**src/rtl/vid_4ppc_tx.sv**
```systemverilog
// vid_4ppc_tx - 4-pixel-per-clock video test-pattern transmitter.
//
// Generates hsync/vsync/pixel_valid/data_type timing and 64-bit pixel words
// (4 lanes x 16 bit, lane 0 = leftmost pixel at bits [15:0]) for a 4PPC sink.
//
// Ports:
//   i_clk          pixel clock
//   i_rstn         asynchronous active-low reset
//   i_init_done    run enable; 0 holds the counters at 0 and the outputs low
//   i_pattern_sel  0 ramp, 1 coordinate, 2 solid (frame count), 3 checker 16x16
//   o_hsync        active-high hsync (every line, including blanking lines)
//   o_vsync        active-high vsync (whole lines)
//   o_pixel_data   four pixels, zero outside the active window
//   o_pixel_valid  active word strobe
//   o_data_type    DATA_TYPE while valid, else 0
//   o_frame_cnt    completed frame count, wraps at all-ones
//
// All outputs are registered, one clock behind the h/v counter state.
module vid_4ppc_tx #(
    parameter int          HACT      = 1920,
    parameter int          VACT      = 1080,
    parameter int          HSA       = 4,
    parameter int          HBP       = 4,
    parameter int          HFP       = 4,
    parameter int          VSA       = 1,
    parameter int          VBP       = 1,
    parameter int          VFP       = 1,
    parameter int          PPC       = 4,
    parameter int          BPP       = 16,
    parameter logic [5:0]  DATA_TYPE = 6'h1E,
    parameter int          FCNT_W    = 16
) (
    input  logic              i_clk,
    input  logic              i_rstn,
    input  logic              i_init_done,
    input  logic [1:0]        i_pattern_sel,
    output logic              o_hsync,
    output logic              o_vsync,
    output logic [63:0]       o_pixel_data,
    output logic              o_pixel_valid,
    output logic [5:0]        o_data_type,
    output logic [FCNT_W-1:0] o_frame_cnt
);

    localparam int HW   = HACT / PPC;
    localparam int HTOT = HSA + HBP + HW + HFP;
    localparam int VTOT = VSA + VBP + VACT + VFP;
    localparam int HCW  = $clog2(HTOT);
    localparam int VCW  = $clog2(VTOT);

    localparam logic [HCW-1:0] H_LAST    = HCW'(HTOT - 1);
    localparam logic [HCW-1:0] H_SA_END  = HCW'(HSA);
    localparam logic [HCW-1:0] H_ACT_BEG = HCW'(HSA + HBP);
    localparam logic [HCW-1:0] H_ACT_END = HCW'(HSA + HBP + HW);
    localparam logic [VCW-1:0] V_LAST    = VCW'(VTOT - 1);
    localparam logic [VCW-1:0] V_SA_END  = VCW'(VSA);
    localparam logic [VCW-1:0] V_ACT_BEG = VCW'(VSA + VBP);
    localparam logic [VCW-1:0] V_ACT_END = VCW'(VSA + VBP + VACT);

    logic [HCW-1:0]    h_cnt_q, h_cnt_d;
    logic [VCW-1:0]    v_cnt_q, v_cnt_d;
    logic [FCNT_W-1:0] frame_cnt_q, frame_cnt_d;
    logic [1:0]        pat_q, pat_d;
    logic              hsync_q, hsync_d;
    logic              vsync_q, vsync_d;
    logic              valid_q, valid_d;
    logic [63:0]       data_q, data_d;
    logic [5:0]        dtype_q, dtype_d;

    logic              act_c;
    logic [15:0]       x_w;
    logic [7:0]        y_w;
    logic [63:0]       pix_word;

    assign act_c = (h_cnt_q >= H_ACT_BEG) && (h_cnt_q < H_ACT_END) &&
                   (v_cnt_q >= V_ACT_BEG) && (v_cnt_q < V_ACT_END);
    assign x_w   = 16'(h_cnt_q - H_ACT_BEG);
    assign y_w   = 8'(v_cnt_q - V_ACT_BEG);

    // Pattern generator; x_w/y_w are only meaningful inside the active window.
    always_comb begin
        logic [15:0] px;
        logic [15:0] pix;
        pix_word = '0;
        for (int unsigned i = 0; i < PPC; i++) begin
            px = (x_w << 2) + 16'(i);
            case (pat_q)
                2'd0:    pix = px;
                2'd1:    pix = {y_w, px[7:0]};
                2'd2:    pix = 16'(frame_cnt_q);
                default: pix = (px[4] ^ y_w[4]) ? '1 : '0;
            endcase
            pix_word[BPP*i +: BPP] = pix;
        end
    end

    always_comb begin
        h_cnt_d     = h_cnt_q;
        v_cnt_d     = v_cnt_q;
        frame_cnt_d = frame_cnt_q;
        pat_d       = pat_q;
        hsync_d     = 1'b0;
        vsync_d     = 1'b0;
        valid_d     = 1'b0;
        data_d      = '0;
        dtype_d     = '0;
        if (!i_init_done) begin
            // Idle abandons any partial frame; frame count is kept.
            h_cnt_d = '0;
            v_cnt_d = '0;
        end else begin
            hsync_d = (h_cnt_q < H_SA_END);
            vsync_d = (v_cnt_q < V_SA_END);
            valid_d = act_c;
            data_d  = act_c ? pix_word : '0;
            dtype_d = act_c ? DATA_TYPE : '0;
            if (h_cnt_q == '0 && v_cnt_q == '0) begin
                pat_d = i_pattern_sel;
            end
            if (h_cnt_q == H_LAST) begin
                h_cnt_d = '0;
                if (v_cnt_q == V_LAST) begin
                    v_cnt_d     = '0;
                    frame_cnt_d = frame_cnt_q + FCNT_W'(1);
                end else begin
                    v_cnt_d = v_cnt_q + VCW'(1);
                end
            end else begin
                h_cnt_d = h_cnt_q + HCW'(1);
            end
        end
    end

    always_ff @(posedge i_clk or negedge i_rstn) begin
        if (!i_rstn) begin
            h_cnt_q     <= '0;
            v_cnt_q     <= '0;
            frame_cnt_q <= '0;
            pat_q       <= '0;
            hsync_q     <= 1'b0;
            vsync_q     <= 1'b0;
            valid_q     <= 1'b0;
            data_q      <= '0;
            dtype_q     <= '0;
        end else begin
            h_cnt_q     <= h_cnt_d;
            v_cnt_q     <= v_cnt_d;
            frame_cnt_q <= frame_cnt_d;
            pat_q       <= pat_d;
            hsync_q     <= hsync_d;
            vsync_q     <= vsync_d;
            valid_q     <= valid_d;
            data_q      <= data_d;
            dtype_q     <= dtype_d;
        end
    end

    assign o_hsync       = hsync_q;
    assign o_vsync       = vsync_q;
    assign o_pixel_valid = valid_q;
    assign o_pixel_data  = data_q;
    assign o_data_type   = dtype_q;
    assign o_frame_cnt   = frame_cnt_q;

endmodule

```
**config.mk**
```make
export PLATFORM = asap7
export DESIGN_NAME = vid_4ppc_tx
export DESIGN_NICKNAME = d
export VERILOG_FILES = /design/src/rtl/vid_4ppc_tx.sv
export SDC_FILE = /design/constraint.sdc
export NUM_CORES = 1
export LEC_CHECK = 0
export BUFFER_PORTS_ARGS = -buffer_cell BUFx2_ASAP7_75t_R
export CORE_MARGIN = 1.2
export CORE_UTILIZATION = 57
export CORNER = BC
export CTS_BUF_LIST = BUFx2_ASAP7_75t_R BUFx4_ASAP7_75t_R BUFx8_ASAP7_75t_R
export CTS_CLUSTER_DIAMETER = 20
export DETAILED_ROUTE_END_ITERATION = 12
export PLACE_DENSITY = 0.81
export SYNTH_ARGS = -nofsm -noshare
export SYNTH_HDL_FRONTEND = slang
export SYNTH_SLANG_ARGS = --single-unit
```
**constraint.sdc**
```tcl
# times in ps, capacitances in fF
create_clock -name i_clk -period 270 [get_ports i_clk]
set_input_delay 13.5 -clock i_clk [delete_from_list [all_inputs] [get_ports i_clk]]
set_output_delay 13.5 -clock i_clk [all_outputs]
set_load 3 [all_outputs]
```
==> implementation parameters, run 1 <==
Parameter                              Value

Worst setup path
  Crit path max-delay family    simple AND/OR/NAND/NOR gates
  Largest fanout on the critical path    8
  Worst R2R End    o_frame_cnt[15]$_DFFE_PN0P_
  CP endpoint    o_frame_cnt[15]$_DFFE_PN0P_
  Depth of the critical timing path with buffers and inverters included    5
  Slowest cell on the critical path    DFFASRHQNx1_ASAP7_75t_R
  Most prevalent standard cell on the critical path    OR5x1_ASAP7_75t_R
  Count of buffer and inverter cells on the critical path    0
  Worst r2r src    v_cnt_q[4]$_DFFE_PN0P_
  Number of cells on the worst reg-to-reg path    5
  Largest incremental delay on the critical path    64 ps
  Crit. End Element    register
  Series of cell instances along the critical path    OR4x1, OR3x2, OR5x1, OR5x1, XNOR2x1
  Slack of the worst reg-to-reg path    26 ps
  Setup crit start kind    register
  Critical path arrival    278 ps
  Beginning of the critical path    v_cnt_q[4]$_DFFE_PN0P_
  Worst EP required    304 ps
  Setup Crit Path Kind    reg2reg

Timing
  Number of slew-limit violations in the final report    0
  Final Cycle Share    0.902
  Max transition margin    0.379
  Post-layout minimum cycle time    244 ps
  Setup TNS    0 ps
  Post-route clock skew    4.46 ps
  Final count of negative-setup-slack endpoints    0
  Setup repair after global routing missed its margin    no
  Maximum operating frequency    4100 MHz
  Actual slew at the worst max-slew pin    199 ps
  Final count of hold timing violations    0

Finish
  Area growth, synth to finish    13.5%
  Count of filler cells inserted in the layout    512
  Diode insertion count for antenna repair    0
  Post-layout instance count excluding filler cells    574
  Final net count    504
  Layout cell share with drive strength beyond 1    0.413

Power and ir drop
  Fraction of power consumed by sequential logic    0.394
  Leak    33.5 nW
  Worst supply voltage drop on vdd    2.52 mV
  Total power divided by cell area    8590 nW/um^2
  Total net switching power    0.000214 W
  Post-layout power    0.000526 W
  Portion of total power attributed to the clock network    0.371
  Power share of the combinational group    0.235
  Internal power    0.000312 W
  Switching share of total power    0.406

Synth
  Synth warn    1
  Commonest cells in the synthesized netlist    60 x BUFx2_ASAP7_75t_R, 59 x DFFASRHQNx1_ASAP7_75t_R, 47 x INVx1_ASAP7_75t_R, 22 x OA21x2_ASAP7_75t_R, 21 x AND3x1_ASAP7_75t_R
  Cells after synthesis    398
  Average footprint of a synthesized cell    0.136 um^2
  Top-area cell type share of the netlist area    0.414
  Sequential area share after synthesis    0.414
  Post-synthesis instance area    54.0 um^2
  Share of flip-flops with an asynchronous set or reset    1.00
  Count of state elements after synthesis    59
  Number of distinct library cells after synthesis    33
  Most frequently used cell type in the post-synthesis netlist    BUFx2_ASAP7_75t_R
  Largest area contributor in the netlist    DFFASRHQNx1_ASAP7_75t_R
  Top flip-flop cell by instance count after synthesis    DFFASRHQNx1_ASAP7_75t_R
  Cell types with the largest area share after synthesis    DFFASRHQNx1_ASAP7_75t_R 41%, BUFx2_ASAP7_75t_R 8.1%, XNOR2x2_ASAP7_75t_R 4.5%, OA21x2_ASAP7_75t_R 4.2%, INVx1_ASAP7_75t_R 3.8%

Routing
  M2 layer wirelength in the final routing    363 um
  Detailed Route WL    1040 um
  Total via count after detailed routing    3734
  First drt pass iteration count    3
  Vias per cell    6.51
  Wire per inst    1.80 um
  # DRC    0
  M4 Routed Length    122 um
  DRC violation total after the first TritonRoute iteration    96
  M3 layer wire length in the routed design    502 um
  Antenna Violating Nets Remaining    0

Placement
  Number of buffer cells added on primary ports    91
  Final HPWL DP    816 um
  Gp weighted congestion    0.565
  Dpl cells    553

CTS
  Skew-Pair Late Insertion Delay    48 ps
  Number of buffers added by the clock tree synthesis step    9
  Clk slew on worst S/H paths    24 ps
  Buffer cell driving the clock tree root    BUFx2_ASAP7_75t_R
  CTS Sinks    59
  H-tree levels    3
  CTS tree    built
  Maximum buffer depth of the clock tree    2
  Number of setup buffers added after CTS    0

Flow run
  Reported max-cap violation count    0

Floorplan
  IO Pins    94
  Core footprint    91.3 um^2
  Total die area    147 um^2
  Die Y    12.1 um
  Cell row count    35
  Initial standard-cell utilization of the core    0.591
  Die Width    12.1 um

Hold path
  Type of the tightest min-delay check    in2reg

Run status
  Outcome    complete, no violations

Global route
  First-pass GRT wire length    1680 um
  Via count of the first global-routing pass    3438
  Maximum number of pins on one net before global-route repair    60
  Remaining global-route overflow    0
  Total track usage    0.0873
[worst min-delay path, stage by stage]
cell and delay [ps]:
BUFx2_ASAP7_75t_R 10, BUFx2_ASAP7_75t_R 24, AND3x1_ASAP7_75t_R 16
[worst min path at each step]
stage                                start                       to  slack [ps]  cells past startpoint
final                          i_init_done  v_cnt_q[10]$_DFFE_PN0P_           3                      3
after global routing           i_init_done  v_cnt_q[10]$_DFFE_PN0P_           1                      3
after CTS                      i_init_done  v_cnt_q[10]$_DFFE_PN0P_           2                      3
after detailed placement  i_pattern_sel[0]     pat_q[0]$_DFFE_PN0P_          31                      2
after global placement    i_pattern_sel[0]     pat_q[0]$_DFFE_PN0P_          31                      2
after floorplan                     i_rstn     h_cnt_q[0]$_DFF_PN0_          -3                      0
[cells in the final DEF, fill, tap and decap left out, types with 2 or more instances in the layout]
master / instances
AND2x2_ASAP7_75t_R: 17
XNOR2x1_ASAP7_75t_R: 3
AND4x1_ASAP7_75t_R: 7
NOR3x1_ASAP7_75t_R: 3
INVx3_ASAP7_75t_R: 3
AND3x1_ASAP7_75t_R: 21
TIEHIx1_ASAP7_75t_R: 59
XNOR2x2_ASAP7_75t_R: 15
INVx4_ASAP7_75t_R: 2
OR3x1_ASAP7_75t_R: 17
TIELOx1_ASAP7_75t_R: 2
BUFx3_ASAP7_75t_R: 13
OR4x2_ASAP7_75t_R: 3
DFFASRHQNx1_ASAP7_75t_R: 59
OR4x1_ASAP7_75t_R: 6
OAI21x1_ASAP7_75t_R: 14
OA211x2_ASAP7_75t_R: 7
AOI21x1_ASAP7_75t_R: 3
OR5x1_ASAP7_75t_R: 9
OA21x2_ASAP7_75t_R: 22
XOR2x2_ASAP7_75t_R: 7
NOR2x1_ASAP7_75t_R: 7
AND5x1_ASAP7_75t_R: 3
AO21x1_ASAP7_75t_R: 13
NAND2x1_ASAP7_75t_R: 15
INVx1_ASAP7_75t_R: 47
OAI22x1_ASAP7_75t_R: 6
OR2x2_ASAP7_75t_R: 11
BUFx2_ASAP7_75t_R: 106
[timing repair]
item / 4_1_cts / 5_1_grt
hold endpoints to repair: 12 / 0
hold buffers: 5 / 0
gates resized for setup: 0 / 0
[power by group through the flow]
stage	Clock [W]	Combinational, W	Sequential (W)
floorplan	0	0.000107	0.000209
global placement	0	0.000120	0.000214
detailed placement	0	0.000120	0.000214
CTS	0.000197	0.000122	0.000207
global route	0.000208	0.000130	0.000208
finish	0.000195	0.000123	0.000207
[per-stage QoR]
step | hold slack [ps] | instance area [um^2] | utilization | setup slack [ps]
after floorplan | -3.40 | 56.6 | - | 41.6
after global placement | 30.8 | 59.7 | 0.653 | 35.0
after detailed placement | 30.7 | 59.7 | 0.653 | 32.1
after CTS | 1.95 | 61.3 | 0.671 | 28.0
after global routing | 1.18 | 61.3 | 0.671 | 20.1
final | 3.35 | 61.3 | 0.671 | 26.4
[registers in the layout (all words and copies together) (netlist names)]
| signal | flops |
|---|---|
| pat_q | 2 |
| o_vsync | 1 |
| v_cnt_q | 11 |
| o_pixel_data | 18 |
| o_frame_cnt | 16 |
| o_data_type | 1 |
| o_hsync | 1 |
| h_cnt_q | 9 |
[final cells by class]
| class | instances | area [um^2] | area share |
|---|---|---|---|
| inverter | 47 | 2.06 | 0.0336 |
| tap | 70 | 2.04 | 0.0333 |
| clock buffer | 10 | 0.729 | 0.0119 |
| clock inverter | 6 | 0.496 | 0.00809 |
| timing repair buffer | 109 | 8.14 | 0.133 |
| tie | 61 | 2.67 | 0.0436 |
| sequential | 59 | 22.4 | 0.365 |
| multi-input combinational | 212 | 22.8 | 0.372 |
[logic make-up after synthesis]
logic type | share of synthesized area
buffers and inverters | 0.162
AND/OR/NAND/NOR | 0.213
AO/OA/AOI/OAI | 0.133
flip-flops | 0.414
XOR/XNOR | 0.0751
other | 0.00162
[metal layers]
| layer | part of all wire | vias up | track usage |
|---|---|---|---|
| M2 | 0.35 | 2015 | 0.199 |
| M1 | - | 1398 | - |
| M7 | 0 | - | 0 |
| M3 | 0.48 | 270 | 0.168 |
| M4 | 0.12 | 51 | 0.0235 |
| M6 | 0 | 0 | 0 |
| M5 | 0.045 | 0 | 0.0394 |
No activity file was read; power rests on OpenSTA's default activity.
==> inputs of run 2 (changes only) <==
--- a/config.mk
+++ b/config.mk
@@ -6,7 +6,7 @@
 export NUM_CORES = 1
 export LEC_CHECK = 0
 export BUFFER_PORTS_ARGS = -buffer_cell BUFx2_ASAP7_75t_R
-export CORE_MARGIN = 1.2
+export CORE_MARGIN = 1
 export CORE_UTILIZATION = 57
 export CORNER = BC
 export CTS_BUF_LIST = BUFx2_ASAP7_75t_R BUFx4_ASAP7_75t_R BUFx8_ASAP7_75t_R
==> implementation parameters, run 2 (synthesis results as in run 1) <==
Parameter                              Value

Run status
  Outcome    complete, no violations

Finish
  Most common library cell in the layout ignoring fill and taps    BUFx2_ASAP7_75t_R
  Flip-flop count of the largest register, all copies and words added    18
  Commonest cells after routing, fill and taps aside    107 x BUFx2_ASAP7_75t_R, 59 x DFFASRHQNx1_ASAP7_75t_R, 59 x TIEHIx1_ASAP7_75t_R, 47 x INVx1_ASAP7_75t_R, 22 x OA21x2_ASAP7_75t_R
  Layout cell share with drive strength beyond 1    0.417
  Area growth, synth to finish    14.1%
  Final net count    508
  Diode insertion count for antenna repair    0

Routing
  First drt pass iteration count    6
  Detailed Route WL    1020 um
  DRC violation total after the first TritonRoute iteration    100
  Total via count after detailed routing    3705
  M4 Routed Length    127 um
  Antenna Violating Nets Remaining    0
  M3 layer wire length in the routed design    492 um
  Wire per inst    1.76 um
  Vias per cell    6.41
  Highest metal layer used by the detailed router    M5
  M2 layer wirelength in the final routing    359 um
  # DRC    0

CTS
  Buffer cell driving the clock tree root    BUFx2_ASAP7_75t_R
  Number of buffers added by the clock tree synthesis step    9
  H-tree levels    3
  Maximum buffer depth of the clock tree    2
  Skew-Pair Late Insertion Delay    46 ps
  CTS Sinks    59
  CTS tree    built
  CTS-repair resized insts    0
  Clk slew on worst S/H paths    24 ps

Worst setup path
  Series of cell instances along the critical path    OR4x1, OR3x2, OR5x1, OR5x1, XNOR2x1
  Count of buffer and inverter cells on the critical path    0
  Slowest cell on the critical path    DFFASRHQNx1_ASAP7_75t_R
  Critical path arrival    276 ps
  Worst EP required    302 ps
  Crit. End Element    register
  Setup crit start kind    register
  Crit path max-delay family    simple AND/OR/NAND/NOR gates
  Most prevalent standard cell on the critical path    OR5x1_ASAP7_75t_R
  Largest fanout on the critical path    8
  Setup Crit Path Kind    reg2reg
  Largest incremental delay on the critical path    63 ps

Timing
  Final-layout worst hold slack    2.58 ps
  Setup repair after global routing missed its margin    no
  Setup TNS    0 ps
  Number of slew-limit violations in the final report    0
  Final count of negative-setup-slack endpoints    0
  Final Cycle Share    0.901
  Actual slew at the worst max-slew pin    202 ps
  Final count of hold timing violations    0
  Max transition margin    0.369
  Post-route clock skew    4.58 ps
  Maximum operating frequency    4110 MHz
  Post-layout minimum cycle time    243 ps

Floorplan
  IO Pins    94
  Die Y    11.7 um
  Die Width    11.7 um
  Cell row count    35
  Initial standard-cell utilization of the core    0.591
  Total die area    138 um^2
  Core footprint    91.3 um^2

Power and ir drop
  Total power divided by cell area    8550 nW/um^2
  Leak    34.0 nW
  Worst supply voltage drop on vdd    2.33 mV
  Post-layout power    0.000526 W

Global route
  Maximum number of pins on one net before global-route repair    60
  Total track usage    0.0923
  Via count of the first global-routing pass    3428
  First-pass GRT wire length    1630 um
  Remaining global-route overflow    0

Placement
  Final HPWL DP    803 um
  Gp weighted congestion    0.576
  Number of buffer cells added on primary ports    91

Hold path
  Type of the tightest min-delay check    in2reg

Flow run
  Reported max-cap violation count    0
run 2: cell count changes in the layout (fill, tap and decap cells not counted):
cell	change
INVx3_ASAP7_75t_R	-1
INVx5_ASAP7_75t_R	+1
INVx4_ASAP7_75t_R	-1
BUFx3_ASAP7_75t_R	+3
INVx2_ASAP7_75t_R	+1
BUFx2_ASAP7_75t_R	+1
run 2: worst paths after layout:
check,start,endpoint,slack [ps],depth (start not counted)
max,v_cnt_q[3]$_DFFE_PN0P_,o_frame_cnt[15]$_DFFE_PN0P_,27,5
min,i_init_done,v_cnt_q[10]$_DFFE_PN0P_,3,3
max reg2reg,v_cnt_q[3]$_DFFE_PN0P_,o_frame_cnt[15]$_DFFE_PN0P_,27,5
min reg2reg,o_frame_cnt[15]$_DFFE_PN0P_,o_frame_cnt[15]$_DFFE_PN0P_,47,2
max in group asynchronous,i_rstn,h_cnt_q[8]$_DFF_PN0_,209,2
min in group asynchronous,i_rstn,o_frame_cnt[9]$_DFFE_PN0P_,9,2
run 2: power by group:
part	total [W]	internal, W	switching, W	leakage (nW)
clock	0.000195	0.0000625	0.000132	0.794
combinational	0.000123	0.0000487	0.0000739	27.0
sequential	0.000209	0.000201	0.00000748	6.15
total	0.000526	0.000313	0.000214	34.0
run 2: timing repair:
item,in CTS,in global routing
setup buffers,0,0
hold buffers,5,1
hold endpoints to repair,12,7
run 2: area by class of cell:
| cell class | count | area (um^2) |
|---|---|---|
| Fill cell | 486 | 29.7 |
| Multi-Input combinational cell | 212 | 22.8 |
| Sequential cell | 59 | 22.4 |
| Timing Repair Buffer | 113 | 8.47 |
| Tie cell | 61 | 2.67 |
| Inverter | 47 | 2.06 |
| Tap cell | 70 | 2.04 |
| Clock buffer | 10 | 0.729 |
| Clock inverter | 6 | 0.496 |
run 2: through the flow:
step / cell area, um^2 / cells / util / worst slack (ps)
after floorplan: 56.6 / 457 / - / 41.6
after global placement: 59.9 / 556 / 0.656 / 35.7
after detailed placement: 59.9 / 556 / 0.656 / 32.0
after CTS: 61.5 / 577 / 0.674 / 27.8
after global routing: 61.6 / 578 / 0.674 / 21.9
final: 61.6 / 578 / 0.674 / 26.6
run 2: layer usage:
metal | track usage | up-vias
M1 | - | 1406
M2 | 0.209 | 1991
M3 | 0.180 | 260
M4 | 0.0329 | 48
M5 | 0.0326 | 0
M6 | 0 | 0
M7 | 0 | -
run 2: worst reg2reg max path, delay by kind of cell (launching register included):
kind	cells	stage delay [ps]
xor+xnor	1	11
simple gates	4	157
flops	1	63
==> inputs of run 3 (changes only) <==
--- a/config.mk
+++ b/config.mk
@@ -6,7 +6,7 @@
 export NUM_CORES = 1
 export LEC_CHECK = 0
 export BUFFER_PORTS_ARGS = -buffer_cell BUFx2_ASAP7_75t_R
-export CORE_MARGIN = 1
+export CORE_MARGIN = 3
 export CORE_UTILIZATION = 57
 export CORNER = BC
 export CTS_BUF_LIST = BUFx2_ASAP7_75t_R BUFx4_ASAP7_75t_R BUFx8_ASAP7_75t_R
==> implementation parameters, run 3 (synthesis results as in run 1) <==
Parameter                              Value

Routing
  # DRC    0
  First drt pass iteration count    4
  Wire per inst    2.13 um
  M3 layer wire length in the routed design    570 um
  DRC violation total after the first TritonRoute iteration    126
  Detailed Route WL    1230 um
  Highest metal layer used by the detailed router    M5
  M2 layer wirelength in the final routing    443 um
  Vias per cell    6.52
  M4 Routed Length    174 um
  Antenna Violating Nets Remaining    0
  Total via count after detailed routing    3756

Timing
  Number of slew-limit violations in the final report    0
  Post-route clock skew    3.96 ps
  Final Cycle Share    0.901
  Final count of hold timing violations    0
  Final count of negative-setup-slack endpoints    0
  Post-layout minimum cycle time    243 ps
  Max transition margin    0.366
  Setup TNS    0 ps
  Setup repair after global routing missed its margin    no
  Maximum operating frequency    4110 MHz
  Actual slew at the worst max-slew pin    203 ps

Worst setup path
  Crit path max-delay family    simple AND/OR/NAND/NOR gates
  Setup Crit Path Kind    reg2reg
  Worst R2R End    o_frame_cnt[15]$_DFFE_PN0P_
  Slowest cell on the critical path    DFFASRHQNx1_ASAP7_75t_R
  Largest fanout on the critical path    8
  Critical path arrival    275 ps
  Most prevalent standard cell on the critical path    OR5x1_ASAP7_75t_R
  Largest incremental delay on the critical path    63 ps
  Slack of the worst reg-to-reg path    27 ps
  Series of cell instances along the critical path    OR4x1, OR3x2, OR5x1, OR5x1, XNOR2x1
  Crit. End Element    register
  Setup crit start kind    register
  Count of buffer and inverter cells on the critical path    0
  Worst r2r src    v_cnt_q[4]$_DFFE_PN0P_
  Number of cells on the worst reg-to-reg path    5
  Worst EP required    301 ps

Floorplan
  Die Y    15.7 um
  Core footprint    91.3 um^2
  Die Width    15.7 um
  IO Pins    94
  Total die area    247 um^2
  Initial standard-cell utilization of the core    0.591
  Cell row count    35

CTS
  Buffer cell driving the clock tree root    BUFx2_ASAP7_75t_R
  CTS tree    built
  Clk slew on worst S/H paths    22 ps
  CTS Sinks    59
  Number of buffers added by the clock tree synthesis step    9
  Number of setup buffers added after CTS    0
  Skew-Pair Late Insertion Delay    46 ps
  Maximum buffer depth of the clock tree    2
  H-tree levels    3

Finish
  Layout cell share with drive strength beyond 1    0.415
  Flip-flop count of the largest register, all copies and words added    18
  Commonest cells after routing, fill and taps aside    106 x BUFx2_ASAP7_75t_R, 59 x DFFASRHQNx1_ASAP7_75t_R, 59 x TIEHIx1_ASAP7_75t_R, 47 x INVx1_ASAP7_75t_R, 22 x OA21x2_ASAP7_75t_R
  Diode insertion count for antenna repair    0
  Area growth, synth to finish    14.1%
  Final net count    506
  Most common library cell in the layout ignoring fill and taps    BUFx2_ASAP7_75t_R
  Final standard cell utilization of the core    0.674
  Count of filler cells inserted in the layout    502

Power and ir drop
  Total power divided by cell area    8820 nW/um^2
  Leak    33.9 nW
  Worst supply voltage drop on vdd    3.24 mV
  Post-layout power    0.000543 W

Placement
  Number of buffer cells added on primary ports    91
  Final HPWL DP    1000 um
  Gp weighted congestion    0.568

Global route
  First-pass GRT wire length    1880 um
  Total track usage    0.0594
  Remaining global-route overflow    0
  Via count of the first global-routing pass    3316
  Maximum number of pins on one net before global-route repair    60

Hold path
  Type of the tightest min-delay check    in2async

Run status
  Outcome    complete, no violations

Flow run
  Reported max-cap violation count    0
-- run 3: metrics by stage --
stage                     hold WS [ps]  setup WS [ps]  std cells  area (um^2)
after CTS                         3.95           28.5        576         61.6
final                             2.57           26.7        576         61.6
after global placement            30.2           35.0        555         59.9
after floorplan                  -3.40           41.6        457         56.6
after detailed placement          30.2           32.0        555         59.9
after global routing              3.19           21.5        576         61.6
-- run 3: worst max path at each step --
stage / start / endpoint / slack (ps) / depth (start not counted)
final: v_cnt_q[4]$_DFFE_PN0P_ / o_frame_cnt[15]$_DFFE_PN0P_ / 27 / 5
after global routing: v_cnt_q[4]$_DFFE_PN0P_ / o_frame_cnt[15]$_DFFE_PN0P_ / 22 / 5
after CTS: v_cnt_q[4]$_DFFE_PN0P_ / o_frame_cnt[15]$_DFFE_PN0P_ / 28 / 5
after detailed placement: v_cnt_q[4]$_DFFE_PN0P_ / o_frame_cnt[15]$_DFFE_PN0P_ / 32 / 5
after global placement: v_cnt_q[4]$_DFFE_PN0P_ / o_frame_cnt[15]$_DFFE_PN0P_ / 35 / 5
after floorplan: h_cnt_q[2]$_DFF_PN0_ / o_frame_cnt[15]$_DFFE_PN0P_ / 42 / 7
-- run 3: cell type report --
cell class,count,area (um^2),area share
Multi-Input combinational cell,212,22.8,0.370
Timing Repair Buffer,111,8.31,0.135
Clock buffer,12,1.08,0.0175
Inverter,47,2.06,0.0334
Tap cell,70,2.04,0.0331
Clock inverter,4,0.292,0.00473
Sequential cell,59,22.4,0.363
Tie cell,61,2.67,0.0433
-- run 3: repair_timing --
action / CTS / global route
setup endpoints to repair: 0 / 0
hold buffers: 5 / 0
hold endpoints to repair: 12 / 0
gates resized for setup: 0 / 0
-- run 3: per-layer routing --
metal	vias up	global-route usage
M7	-	0
M6	0	0
M5	0	0.0146
M4	47	0.0295
M3	282	0.114
M2	2025	0.132
M1	1402	-
-- run 3: where the power goes --
group	leakage (nW)	switching, W	total [W]	internal [W]
Clock	0.935	0.000123	0.000212	0.0000891
Sequential	6.15	0.00000656	0.000208	0.000201
Combinational	26.8	0.0000740	0.000123	0.0000486
